===== src/rtl/psx_device_port.sv =====
// PSX controller-port device responder: byte shift engine plus ACK pulse timer.
// DATA/ACK are open-drain, so both outputs are pull-low enables.
`timescale 1ns/1ps
module psx_device_port #(
  parameter int unsigned ACK_DELAY = 100,
  parameter int unsigned ACK_WIDTH = 50,
  parameter logic [7:0]  IDLE_BYTE = 8'hFF
) (
  input  logic       clk,
  input  logic       reset,
  input  logic       psx_att_n,
  input  logic       psx_clk,
  input  logic       psx_cmd,
  output logic       psx_dat_oe,
  output logic       psx_ack_oe,
  input  logic [7:0] tx_data,
  input  logic       tx_valid,
  input  logic       tx_ack,
  output logic       tx_ready,
  output logic [7:0] rx_data,
  output logic       rx_strobe,
  output logic       selected
);

  typedef enum logic [1:0] {
    ACK_IDLE,
    ACK_WAIT,
    ACK_PULSE
  } ack_st_e;

  localparam logic [15:0] DLY_LAST = 16'(ACK_DELAY - 1);
  localparam logic [15:0] WID_LAST = 16'(ACK_WIDTH - 1);

  logic        clk_prev_q;
  logic [2:0]  bit_cnt_q;
  logic [7:0]  tx_sr_q;
  logic [7:0]  rx_sr_q;
  logic        ack_req_q;
  ack_st_e     ack_st_q;
  logic [15:0] ack_cnt_q;
  logic        dat_oe_q;
  logic        ack_oe_q;
  logic        tx_ready_q;
  logic        rx_strobe_q;
  logic [7:0]  rx_data_q;
  logic        selected_q;

  logic       fall;
  logic       rise;
  logic       last_bit;
  logic [7:0] ld_byte;

  assign fall     = clk_prev_q & ~psx_clk;
  assign rise     = ~clk_prev_q & psx_clk;
  assign last_bit = (bit_cnt_q == 3'd7);
  assign ld_byte  = tx_valid ? tx_data : IDLE_BYTE;

  always_ff @(posedge clk or posedge reset) begin
    if (reset) begin
      clk_prev_q  <= 1'b1;
      bit_cnt_q   <= 3'd0;
      tx_sr_q     <= 8'h00;
      rx_sr_q     <= 8'h00;
      ack_req_q   <= 1'b0;
      ack_st_q    <= ACK_IDLE;
      ack_cnt_q   <= 16'd0;
      dat_oe_q    <= 1'b0;
      ack_oe_q    <= 1'b0;
      tx_ready_q  <= 1'b0;
      rx_strobe_q <= 1'b0;
      rx_data_q   <= 8'h00;
      selected_q  <= 1'b0;
    end else begin
      clk_prev_q  <= psx_clk;
      selected_q  <= ~psx_att_n;
      tx_ready_q  <= 1'b0;
      rx_strobe_q <= 1'b0;
      if (psx_att_n) begin
        bit_cnt_q <= 3'd0;
        ack_req_q <= 1'b0;
        ack_st_q  <= ACK_IDLE;
        dat_oe_q  <= 1'b0;
        ack_oe_q  <= 1'b0;
      end else begin
        if (fall) begin
          if (bit_cnt_q == 3'd0) begin
            tx_sr_q    <= ld_byte;
            ack_req_q  <= tx_valid & tx_ack;
            tx_ready_q <= tx_valid;
            dat_oe_q   <= ~ld_byte[0];
          end else begin
            dat_oe_q <= ~tx_sr_q[bit_cnt_q];
          end
        end
        if (rise) begin
          rx_sr_q[bit_cnt_q] <= psx_cmd;
          bit_cnt_q          <= bit_cnt_q + 3'd1;
          if (last_bit) begin
            rx_data_q   <= {psx_cmd, rx_sr_q[6:0]};
            rx_strobe_q <= 1'b1;
          end
        end
        unique case (ack_st_q)
          ACK_IDLE: begin
            if (rise && last_bit && ack_req_q) begin
              ack_st_q  <= ACK_WAIT;
              ack_cnt_q <= 16'd0;
            end
          end
          ACK_WAIT: begin
            // console already clocking the next byte: ACK no longer wanted
            if (fall) begin
              ack_st_q <= ACK_IDLE;
            end else if (ack_cnt_q == DLY_LAST) begin
              ack_st_q  <= ACK_PULSE;
              ack_cnt_q <= 16'd0;
              ack_oe_q  <= 1'b1;
            end else begin
              ack_cnt_q <= ack_cnt_q + 16'd1;
            end
          end
          ACK_PULSE: begin
            if (ack_cnt_q == WID_LAST) begin
              ack_st_q <= ACK_IDLE;
              ack_oe_q <= 1'b0;
            end else begin
              ack_cnt_q <= ack_cnt_q + 16'd1;
            end
          end
          default: ack_st_q <= ACK_IDLE;
        endcase
      end
    end
  end

  assign psx_dat_oe = dat_oe_q;
  assign psx_ack_oe = ack_oe_q;
  assign tx_ready   = tx_ready_q;
  assign rx_strobe  = rx_strobe_q;
  assign rx_data    = rx_data_q;
  assign selected   = selected_q;

endmodule


===== config.mk =====
export PLATFORM = ihp-sg13g2
export DESIGN_NAME = psx_device_port
export DESIGN_NICKNAME = d
export VERILOG_FILES = /design/src/rtl/psx_device_port.sv
export SDC_FILE = /design/constraint.sdc
export NUM_CORES = 1
export LEC_CHECK = 0
export ABC_AREA = 0
export BUFFER_PORTS_ARGS = -buffer_cell sg13g2_buf_2
export CAP_MARGIN = 20
export CORE_MARGIN = 22
export CORE_UTILIZATION = 55
export DETAILED_ROUTE_END_ITERATION = 8
export PLACE_DENSITY = 0.77
export SLEW_MARGIN = 0
export SYNTH_ARGS = -nofsm -noshare
export SYNTH_HDL_FRONTEND = slang
export SYNTH_SLANG_ARGS = --single-unit

===== constraint.sdc =====
create_clock -name clk -period 3.1 [get_ports clk]
set_input_delay 0.155 -clock clk [delete_from_list [all_inputs] [get_ports clk]]
set_output_delay 0.155 -clock clk [all_outputs]
set_load 0.03 [all_outputs]

After elaboration in Yosys (flattened, before gate mapping)
Cells that the tools add are included.
- order comparisons: 2
- muxes and demuxes: 36
- reduce and logical (&&, ||, !) cells: 17
- bitwise logic cells: 8
- add/subtract/negate cells: 2
- eq/ne operators: 13
- operators by type and width (operator ; number):
    $mux W16 ; 4
    $pmux W16 S3 ; 1
    $mux W1 ; 18
    $add A16 B1 Y16 const B ; 1
    $eq A16 B6 Y1 const B ; 1
    $eq A16 B7 Y1 const B ; 1
    $ne A3 B3 Y1 const B ; 4
    $mux W2 ; 5
    $reduce_and A3 Y1 ; 3
    $bwmux W8 ; 1
    $mux W8 ; 1
    $mux W3 ; 2
    $ne A2 B2 Y1 const B ; 3
    $pmux W2 S3 ; 1
    $reduce_bool A2 Y1 ; 3
    $reduce_bool A3 Y1 ; 2
    $not A1 Y1 ; 5
    $reduce_and A5 Y1 ; 1
    $lt A3 B4 Y1 const B ; 1
    $ne A4 B4 Y1 const B ; 1
    $reduce_and A2 Y1 ; 2
    $reduce_and A4 Y1 ; 1
    $add A3 B1 Y3 const B ; 1
    $and A1 B1 Y1 ; 3
    10 further kinds ; 12
- bits of input ports: 15
- logic and storage cells: 91
- register bits: 52
- output and inout bits: 13

Logic depth before layout (Yosys ltp)
Gate-level depths: netlist of run 1.
- word-level depth: 7
- depth in mapped cells: 8
- depth with buffers taken out: 5

Least setup slack after synthesis of run 1
No wires, ideal clock.
- kind: reg-to-reg
- start point: register ack_cnt_q[8]
- end point: register ack_cnt_q[6]
- slack: 1924 ps
- data required time: 2979 ps
- setup time: 121 ps
- stages on the path, launching flop included: 6
- path buffers: 0
- arrival: 1055 ps
- clock period less this slack: 1176 ps
- cell sequence: dfrbpq_1 nor4_2 nand4_1 o21ai_1 a221oi_1 or3_1
- cells in the longest elaborated chain, start to end: 4
- elaborated cells on any way between the ends: 7
- those cells by class: eq/ne (3); mux (3); reduce/logical (1)
- RTL lines (what ; line ; source):
    start, declared ; 40 ; logic [15:0] ack_cnt_q;
    start signal, assigned ; 119 ; ack_cnt_q <= ack_cnt_q + 16'd1;
    start signal, assigned ; 127 ; ack_cnt_q <= ack_cnt_q + 16'd1;
    $eq A16 B7 Y1 ; 114 ; end else if (ack_cnt_q == DLY_LAST) begin
    $mux W16 ; 114 ;
    $mux W16 ; 112 ; if (fall) begin
    $pmux W16 S3 ; 103 ; unique case (ack_st_q)
Parallel ways exist; a longest one is shown, timed or not. The select of a mux whose other input is x is not followed.
A chain may end at the register's enable or synchronous reset.

Final worst setup path of run 1
- start point: register ack_cnt_q[0]
- end point: register ack_cnt_q[9]
- cells in the longest elaborated chain, start to end: 4
- elaborated cells on any way between the ends: 9
- those cells by class: add/sub (1); eq/ne (3); mux (4); reduce/logical (1)
- RTL lines (what ; line):
    $add A16 B1 Y16 / $eq A16 B7 Y1 (equally long branches) ; 119, 127, 114
    $mux W16 ; 114
    $mux W16 ; 112
    $pmux W16 S3 ; 103
Parallel ways exist; a longest one is shown, timed or not. The select of a mux whose other input is x is not followed.

==> metrics.txt, run 1 <==
outcome complete, no violations; chip height 136.5 µm; CTS tree done; die area roughly 19000 µm²; postcts setup bufs 0; vias in the first global route approximately 2100; post-route ant nets 0; HPWL Detailed just under 6000 µm; Initial Util 0.5627; HP Start psx_clk; Post-Layout Inst Area between 5000 and 6000 µm²; drt wl/cell about 25 µm; RR Startpoint ack_cnt_q[0]$_DFFE_PP0P_; Worst Max-Slew Pin Slew ~300 ps; flops & latches, synth 50; final setup fails 0; Die X 136.5 µm; startpoint types register; Clock Sinks 50; top cells by area, synth dfrbpq_1 (52%), mux2_1 (6.9%), a21oi_1 (3.5%); nets@finish approximately 320; Syn. warnings 1; Avg Inst Size Synth 17.96 µm²; Final Instance Count excl. Fillers between 300 and 400; share of cells above drive strength 1 0.1314; ANT cells 0; leading area contributor after synthesis dfrbpq_1; CTS clock-pin slew for the worst setup and hold paths about 50 ps; DRC 0; row count 24; synthesis-to-layout area growth 9.719%; Worst-Skew Late Latency about 230 ps; RSZ-0062 raised after global routing no; Total Wirelength 7890 µm; Setup crit start ack_cnt_q[0]$_DFFE_PP0P_; top-area cell type share of the netlist area 0.5207; Worst Hold Class in -> reg; Post-Syn Instances around 260; synth unique cells 30; critical-path cell list nor2b_1 -> and4_1 -> a21o_1 -> buf_1 -> buf_1 -> a22oi_1 -> a21o_1; commonest cells in the netlist dfrbpq_1 (50), a21oi_1 (18), mux2_1 (18), nor2_1 (17), nand2_1 (15); critical path data arrival time approximately 1600 ps; CP Capture Type register; # hold bufs at CTS 0; FILL cells 435; DRT iter0 DRCs 138; H-tree depth 3; Worst Skew 5.739 ps; post-route clock period utilization 0.4849; well tap count 0; MaxCap Viol Count 0; worst reg-to-reg path cell count 7; CP max stage delay around 240 ps; Synth Net Count between 200 and 300; clock root cell buf_4; aggregate negative setup slack 0 ps; # IOs 28; Netlist Area Pre-Place about 4700 µm²; Max Fclk between 600 and 700 MHz; Hold Crit Depth 2; CP Data Required Time approximately 3200 ps; Final Hold Fails 0; power density cells around 240 nW/µm²; Num CTS Buffers 9; sequential fraction of the synthesis area 0.5207; Hold Slack 65.76 ps; Peak VDD IR around 1.9 mV; antenna violations before repair 0; post-layout min period between 1500 and 2000 ps; Slew headroom 0.8779; Pleak 0.2235 µW; Vias per Instance around 6.6; DR pass1 iterations 4; crit-path max FO 8; Placer Congestion between 0.4 and 0.5; Core Box Area about 8400 µm²; Cell Area, Placed between 4000 and 5000 µm²; pins over their fanout limit 0; count leader, synth dfrbpq_1; Port Buffers 27; Overflow after GRT 0; Core Util, Final 0.6174; first-pass GRT wire length ~13000 µm; routed vias ~2100; Slew Limit Fails 0; crit path kind reg -> reg; Critical-path top delay cell dfrbpq_1; post_cts resized 0; clock buffer depth 2; GR Util All Layers 0.06225; ys flop type dfrbpq_1; pin count of the biggest net entering global routing 9; Placed Cells between 200 and 300
-- layout by cell type, fill, tap and decap left out, drive strengths merged, types with 11 or more instances in the layout --
cell,n
a21o,12
a21oi,19
buf,55
dfrbpq,50
inv,18
mux2,18
nand2,15
nand2b,11
nand3,11
nor2,17
nor2b,11
-- per-stage QoR --
stage          setup slack [ps]  power, µW
4_1_cts                    1622       1272
2_1_floorplan              1863      992.9
3_5_place_dp               1635       1020
5_1_grt                    1479       1301
6_report                   1597       1264
3_3_place_gp               1688       1016
-- critical path, delay by kind of cell (launching register included) --
kind	cells	cell delay (ps)
AOI/OAI and AO/OA	3	420
buffers and inverters	2	360
DFF	1	240
and+or+nand+nor	2	380
-- routing by layer --
metal / track usage / vias up / wire (µm)
Metal5: 0 / - / 0
Metal4: 0.0007817 / 0 / 196
Metal3: 0.09845 / 39 / 3546
Metal2: 0.1571 / 947 / 4146
Metal1: - / 1073 / -
-- area by class of cell --
type,instances,area (µm²),area share
flip-flops and latches,50,2449,0.4745
clock buffers,9,130.6,0.02531
inverters,12,65.32,0.01265
clock inverters,6,32.66,0.006327
multi-input cells,189,2101,0.4070
repair buffers,46,382.8,0.07417
-- power by group --
group	internal, µW	switching, µW
sequential	914	19.8
clock	113	143
combinational	36.9	37.7
-- cell families (layout without fill, tap and decap cells) --
logic type                count (synthesis)  in the layout  share of synthesized area
buffers and inverters                    23             73                    0.03278
and+or+nand+nor                         110            110                     0.2237
muxes                                    20             20                    0.08562
xor gates and xnor gates                  4              4                    0.01234
DFF                                      50             50                     0.5207
AOI/OAI and AO/OA                        55             55                     0.1249
-- final timing paths --
kind	end	slack, ps
setup / recovery	ack_cnt_q[9]$_DFFE_PP0P_	1600
hold / removal	clk_prev_q$_DFF_PP1_	70
setup reg to reg	ack_cnt_q[9]$_DFFE_PP0P_	1600
hold reg to reg	psx_ack_oe$_DFFE_PP0P_	310
max in group asynchronous	ack_st_q[0]$_DFFE_PP0P_	2310
min in group asynchronous	rx_sr_q[1]$_DFFE_PP0P_	270
-- state kept, by name, summed over array words and instances, names as in the netlist, 2 cells and up --
| name | count |
|---|---|
| bit_cnt_q | 3 |
| rx_data | 8 |
| ack_cnt_q | 16 |
| ack_st_q | 2 |
| rx_sr_q | 7 |
| tx_sr_q | 7 |
No activity file was read; power rests on OpenSTA's default activity.
==> inputs of run 2 (changes only) <==
- CORE_UTILIZATION: 55 -> 53
- PLACE_DENSITY: 0.77 -> 0.78
- clock period: 3.1 -> 1.2 ns (I/O delays scaled with it)
==> run 2 against run 1 <==
  * The run now ends with negative setup slack unresolved
  * Via count rose by 4.4%
  * Design area rose by 8.4%
  * Fmax grew 25%
  * Clock power rose to 2.6 times the previous value
  * Power increased to 2.6 times the previous value
  * Sequential share of layout area shrank 3.5 points
  * Count of clock-buffer cells in the layout is the same
  * Global-route usage decreased by 0.16 points
  * Die area up 2.5%
  * Worst setup slack lost 1600 ps
==> metrics.txt, run 2 (synthesis results as in run 1) <==
FILL cells between 400 and 500; most frequent cells in the layout dfrbpq_1 (45), buf_1 (39), buf_2 (38), inv_1 (18), mux2_1 (18); Worst Skew between 8 and 9 ps; Cell Area, Placed approximately 5200 µm²; DR pass1 iterations 4; drt wl/cell 23.56 µm; vias in the first global route ~2300; antenna violations before repair 0; CTS clock-pin slew for the worst setup and hold paths 50 ps; outcome complete, but fails checks; Final Hold Fails 0; crit path kind reg -> reg; Core Box Area between 8000 and 9000 µm²; Max Fclk approximately 830 MHz; well tap count 0; Port Buffers 27; first-pass GRT wire length approximately 13000 µm; commonest non-fill, non-tap cell in the layout dfrbpq_1; post-layout min period ~1200 ps; row count 24; Setup WS pre-CTS -31.52 ps; # IOs 28; synthesis-to-layout area growth 18.94%; post-route ant nets 0; pins over their fanout limit 0; HPWL Detailed between 6000 and 7000 µm; RSZ-0062 raised after global routing yes; Total Wirelength approximately 8200 µm; share of cells above drive strength 1 0.2063; final setup fails 1; Initial Util 0.5512; Worst-Skew Late Latency roughly 240 ps; Overflow after GRT 0; max FFs per register 16; Pleak about 0.21 µW; power density cells 589.8 nW/µm²; CP Capture Type register; DRC 0; H-tree depth 3; CP Data Required Time 1290 ps; die area approximately 19000 µm²; DRT iter0 DRCs 136; CTS tree done; startpoint types register; pin count of the biggest net entering global routing 9; Slew Limit Fails 0; Peak VDD IR 7.068 mV; Post-Layout Inst Area about 5600 µm²; critical path data arrival time between 1000 and 1500 ps; Worst Hold Class in -> reg; ANT cells 0; Num CTS Buffers 9; GR Util All Layers 0.06066; routed vias 2149; post-route clock period utilization 1.001; clock buffer depth 2; Placer Congestion 0.5013; MaxCap Viol Count 0; chip height 138.2 µm; worst setup margin -1.583 ps; crit-path max FO 3; Slew headroom 0.8945; Vias per Instance about 6; clock root cell buf_4; Clock Sinks 50; nets@finish 360; most flop-heavy register ack_cnt_q; Die X 138.2 µm; Worst Max-Slew Pin Slew between 200 and 300 ps; failing checks negative setup slack
[run 2: cell types whose count changed in the layout (fill, tap and decap cells not counted), sizes merged]
cell and delta:
buf +34, dlygate4sd3 +3
[run 2: layer usage]
layer | track usage | wire [µm] | vias to the layer above
Metal1 | - | - | 1141
Metal2 | 0.1519 | 4269 | 953
Metal3 | 0.09737 | 3686 | 55
Metal4 | 0 | 268 | 0
Metal5 | 0 | 0 | -
[run 2: what timing repair did]
item | 4_1_cts | 5_1_grt
pin swaps | 9 | 15
setup endpoints to repair | 14 | 25
hold buffers | 3 | 0
resized for setup | 10 | 16
endpoints found under the hold margin | 4 | 0
setup buffers | 4 | 5
[run 2: critical path: stages, from the launching register on]
cell	delay [ps]
dfrbpq_2	200
nor4_2	200
nand4_1	130
buf_2	120
or2_2	140
nand3b_1	130
a221oi_1	150
[run 2: per-stage QoR]
step	power (µW)	std cells	setup TNS (ps)	hold WS, ps	util
finish	3300	349	-1.583	21.12	0.6556
detailed placement	2644	324	-268.1	204.1	0.6105
global route	3411	349	-819.3	8.056	0.6556
floorplan	2565	262	0	110.8	-
global placement	2637	324	0	201.5	0.6105
CTS	3305	346	-101.3	16.96	0.6441
[run 2: path summary, 6_finish.rpt]
kind | from | to | slack (ps) | depth (start not counted)
setup / recovery | ack_cnt_q[14]$_DFFE_PP0P_ | psx_ack_oe$_DFFE_PP0P_ | -2 | 6
hold / removal | psx_att_n | selected$_DFF_PP0_ | 20 | 2
setup reg to reg | ack_cnt_q[14]$_DFFE_PP0P_ | psx_ack_oe$_DFFE_PP0P_ | -2 | 6
hold reg to reg | tx_sr_q[4]$_DFFE_PP0P_ | tx_sr_q[4]$_DFFE_PP0P_ | 310 | 2
max in group asynchronous | reset | ack_cnt_q[11]$_DFFE_PP0P_ | 720 | 3
min in group asynchronous | reset | selected$_DFF_PP0_ | 160 | 2
[run 2: area by class of cell]
| cell class | count | area, µm² | share of cell area |
|---|---|---|---|
| Multi-Input combinational cell | 189 | 2161 | 0.3862 |
| Timing Repair Buffer | 83 | 747.5 | 0.1336 |
| Clock inverter | 6 | 32.66 | 0.005837 |
| Inverter | 12 | 65.32 | 0.01167 |
| Sequential cell | 50 | 2459 | 0.4394 |
| Clock buffer | 9 | 130.6 | 0.02335 |
[run 2: where the power goes]
part           switching (µW)  internal, µW
clock                     368           292
combinational             120           116
sequential               40.9          2360
total                     529          2770
==> inputs of run 3 (changes only) <==
- PLACE_DENSITY: 0.78 -> unset
- PLACE_DENSITY_LB_ADDON: unset -> 0.25
- clock period: 1.2 -> 1.1 ns (I/O delays scaled with it)
==> run 3 against run 2 <==
  * The run still ends with negative setup slack unresolved
  * Flip-flop and latch count unchanged
  * Final cell count grew 8.6%
  * Global-route usage is essentially flat
  * Combinational power grew 15%
  * Die area stayed put
  * Critical path type unchanged
  * Critical endpoint is now ack_cnt_q[10]$_DFFE_PP0P_
==> metrics.txt, run 3 (synthesis results as in run 1) <==
CTS tree done; post-route ant nets 0; synthesis-to-layout area growth 25.68%; Die X approximately 140 µm; Slew headroom 0.9112; Worst Max-Slew Pin Slew between 200 and 250 ps; Num CTS Buffers 9; Worst-Skew Late Latency approximately 230 ps; pins over their fanout limit 0; # IOs 28; most frequent cells in the layout buf_1 (64), dfrbpq_1 (44), buf_2 (38), mux2_1 (18), inv_1 (17); failing checks negative setup slack; ANT cells 0; Total Wirelength roughly 8300 µm; DRC 0; Metal2 Track Usage GR 0.1511; Slew Limit Fails 0; Placer Congestion approximately 0.5; die area 19100 µm²; CTS clock-pin slew for the worst setup and hold paths around 50 ps; startpoint types register; H-tree depth 3; FILL cells 403; HPWL Detailed 6446 µm; clock power share 0.197; internal power between 3000 and 4000 µW; drt wl/cell around 22 µm; worst setup margin -109.4 ps; chip height 138.2 µm; aggregate negative setup slack -1214 ps; clock buffer depth 2; clock root cell buf_4; post-layout min period around 1200 ps; outcome complete, but fails checks; CP Data Required Time between 1000 and 1500 ps; commonest non-fill, non-tap cell in the layout buf_1; post-route clock period utilization 1.099; Worst Skew ~3.9 ps; Setup WS pre-CTS -101.1 ps; Final Hold Fails 0; Core Box Area 8535 µm²; first-pass GRT wire length about 13000 µm; share of total power in combinational logic 0.075; share of cells above drive strength 1 0.2296; most flop-heavy register ack_cnt_q; Post-Layout Inst Area about 6000 µm²; grt Metal4 use 0; Worst Hold Class in -> reg; Core Util, Final 0.6928; well tap count 0; Clock Sinks 50; critical path data arrival time 1320 ps; antenna violations before repair 0; MaxCap Viol Count 0; power density cells approximately 610 nW/µm²; Sw Pwr ~570 µW; Max Fclk 826.8 MHz; Vias per Instance slightly below 6; routing usage on Metal3 0.09664; Initial Util 0.5512; nets@finish just under 400; final setup fails 16; Cell Area, Placed 5505 µm²; DR pass1 iterations 4; row count 24; Port Buffers 27; DRT iter0 DRCs 100; CP Capture Type register; sequential share of power 0.727; GR Util All Layers 0.06029; Overflow after GRT 0; pin count of the biggest net entering global routing 9; max FFs per register 16; routed vias ~2200; layer with the highest usage Metal2; Peak VDD IR approximately 4.9 mV; RSZ-0062 raised after global routing yes; vias in the first global route around 2200; crit path kind reg -> reg; crit-path max FO 6; Pleak roughly 0.2 µW; Sw Ratio 0.1570
run 3: cell count changes in the layout (fill, tap and decap cells not counted), sizes merged:
cell / delta
buf: +31
dlygate4sd3: -1
run 3: critical path, stage by stage (launching register included):
cell and delay (ps):
dfrbpq_2 200, buf_1 80, nor4_2 90, and4_1 190, a21o_2 170, and2_2 160
buf_8 90, a21o_1 110
run 3: routing by layer:
metal | wire length, µm | share of wire
Metal2 | 4279 | 0.52
Metal3 | 3732 | 0.45
Metal4 | 239 | 0.029
Metal5 | 0 | 0
run 3: what timing repair did:
action                     in CTS  in global routing
gates resized for setup        13                 19
setup endpoints to repair      21                 32
setup buffers                   2                  7
hold buffers                    1                  1
hold endpoints to repair        2                  1
pin swaps                      17                 16
run 3: area by class of cell:
type / instances / area [µm²] / area share
clock inverter: 6 / 32.66 / 0.005523
inverter: 12 / 67.13 / 0.01135
sequential: 50 / 2460 / 0.4161
multi-input combinational: 189 / 2186 / 0.3697
timing repair buffer: 113 / 1036 / 0.1752
clock buffer: 9 / 130.6 / 0.02209
run 3: stage by stage:
step	std cells	hold WS (ps)	power, µW
3_5_place_dp	356	234.6	2910
4_1_cts	374	9.048	3616
5_1_grt	379	10.52	3718
6_report	379	21.23	3602
2_1_floorplan	262	105.8	2798
3_3_place_gp	356	230.9	2902
run 3: worst paths after layout:
check	from	to	slack [ps]	cells after the start
min in group asynchronous	reset	rx_sr_q[3]$_DFFE_PP0P_	90	2
min	tx_data[3]	tx_sr_q[3]$_DFFE_PP0P_	20	3
min reg2reg	psx_ack_oe$_DFFE_PP0P_	psx_ack_oe$_DFFE_PP0P_	310	2
max in group asynchronous	reset	ack_st_q[1]$_DFFE_PP0P_	660	4
max	ack_cnt_q[8]$_DFFE_PP0P_	ack_cnt_q[10]$_DFFE_PP0P_	-110	7
max reg2reg	ack_cnt_q[8]$_DFFE_PP0P_	ack_cnt_q[10]$_DFFE_PP0P_	-110	7
run 3: power by group through the flow:
stage / clock, µW / combinational, µW / sequential [µW]
2_1_floorplan: 0 / 147 / 2650
3_3_place_gp: 0 / 254 / 2650
3_5_place_dp: 0 / 259 / 2650
4_1_cts: 732 / 266 / 2620
5_1_grt: 790 / 301 / 2630
6_report: 711 / 271 / 2620
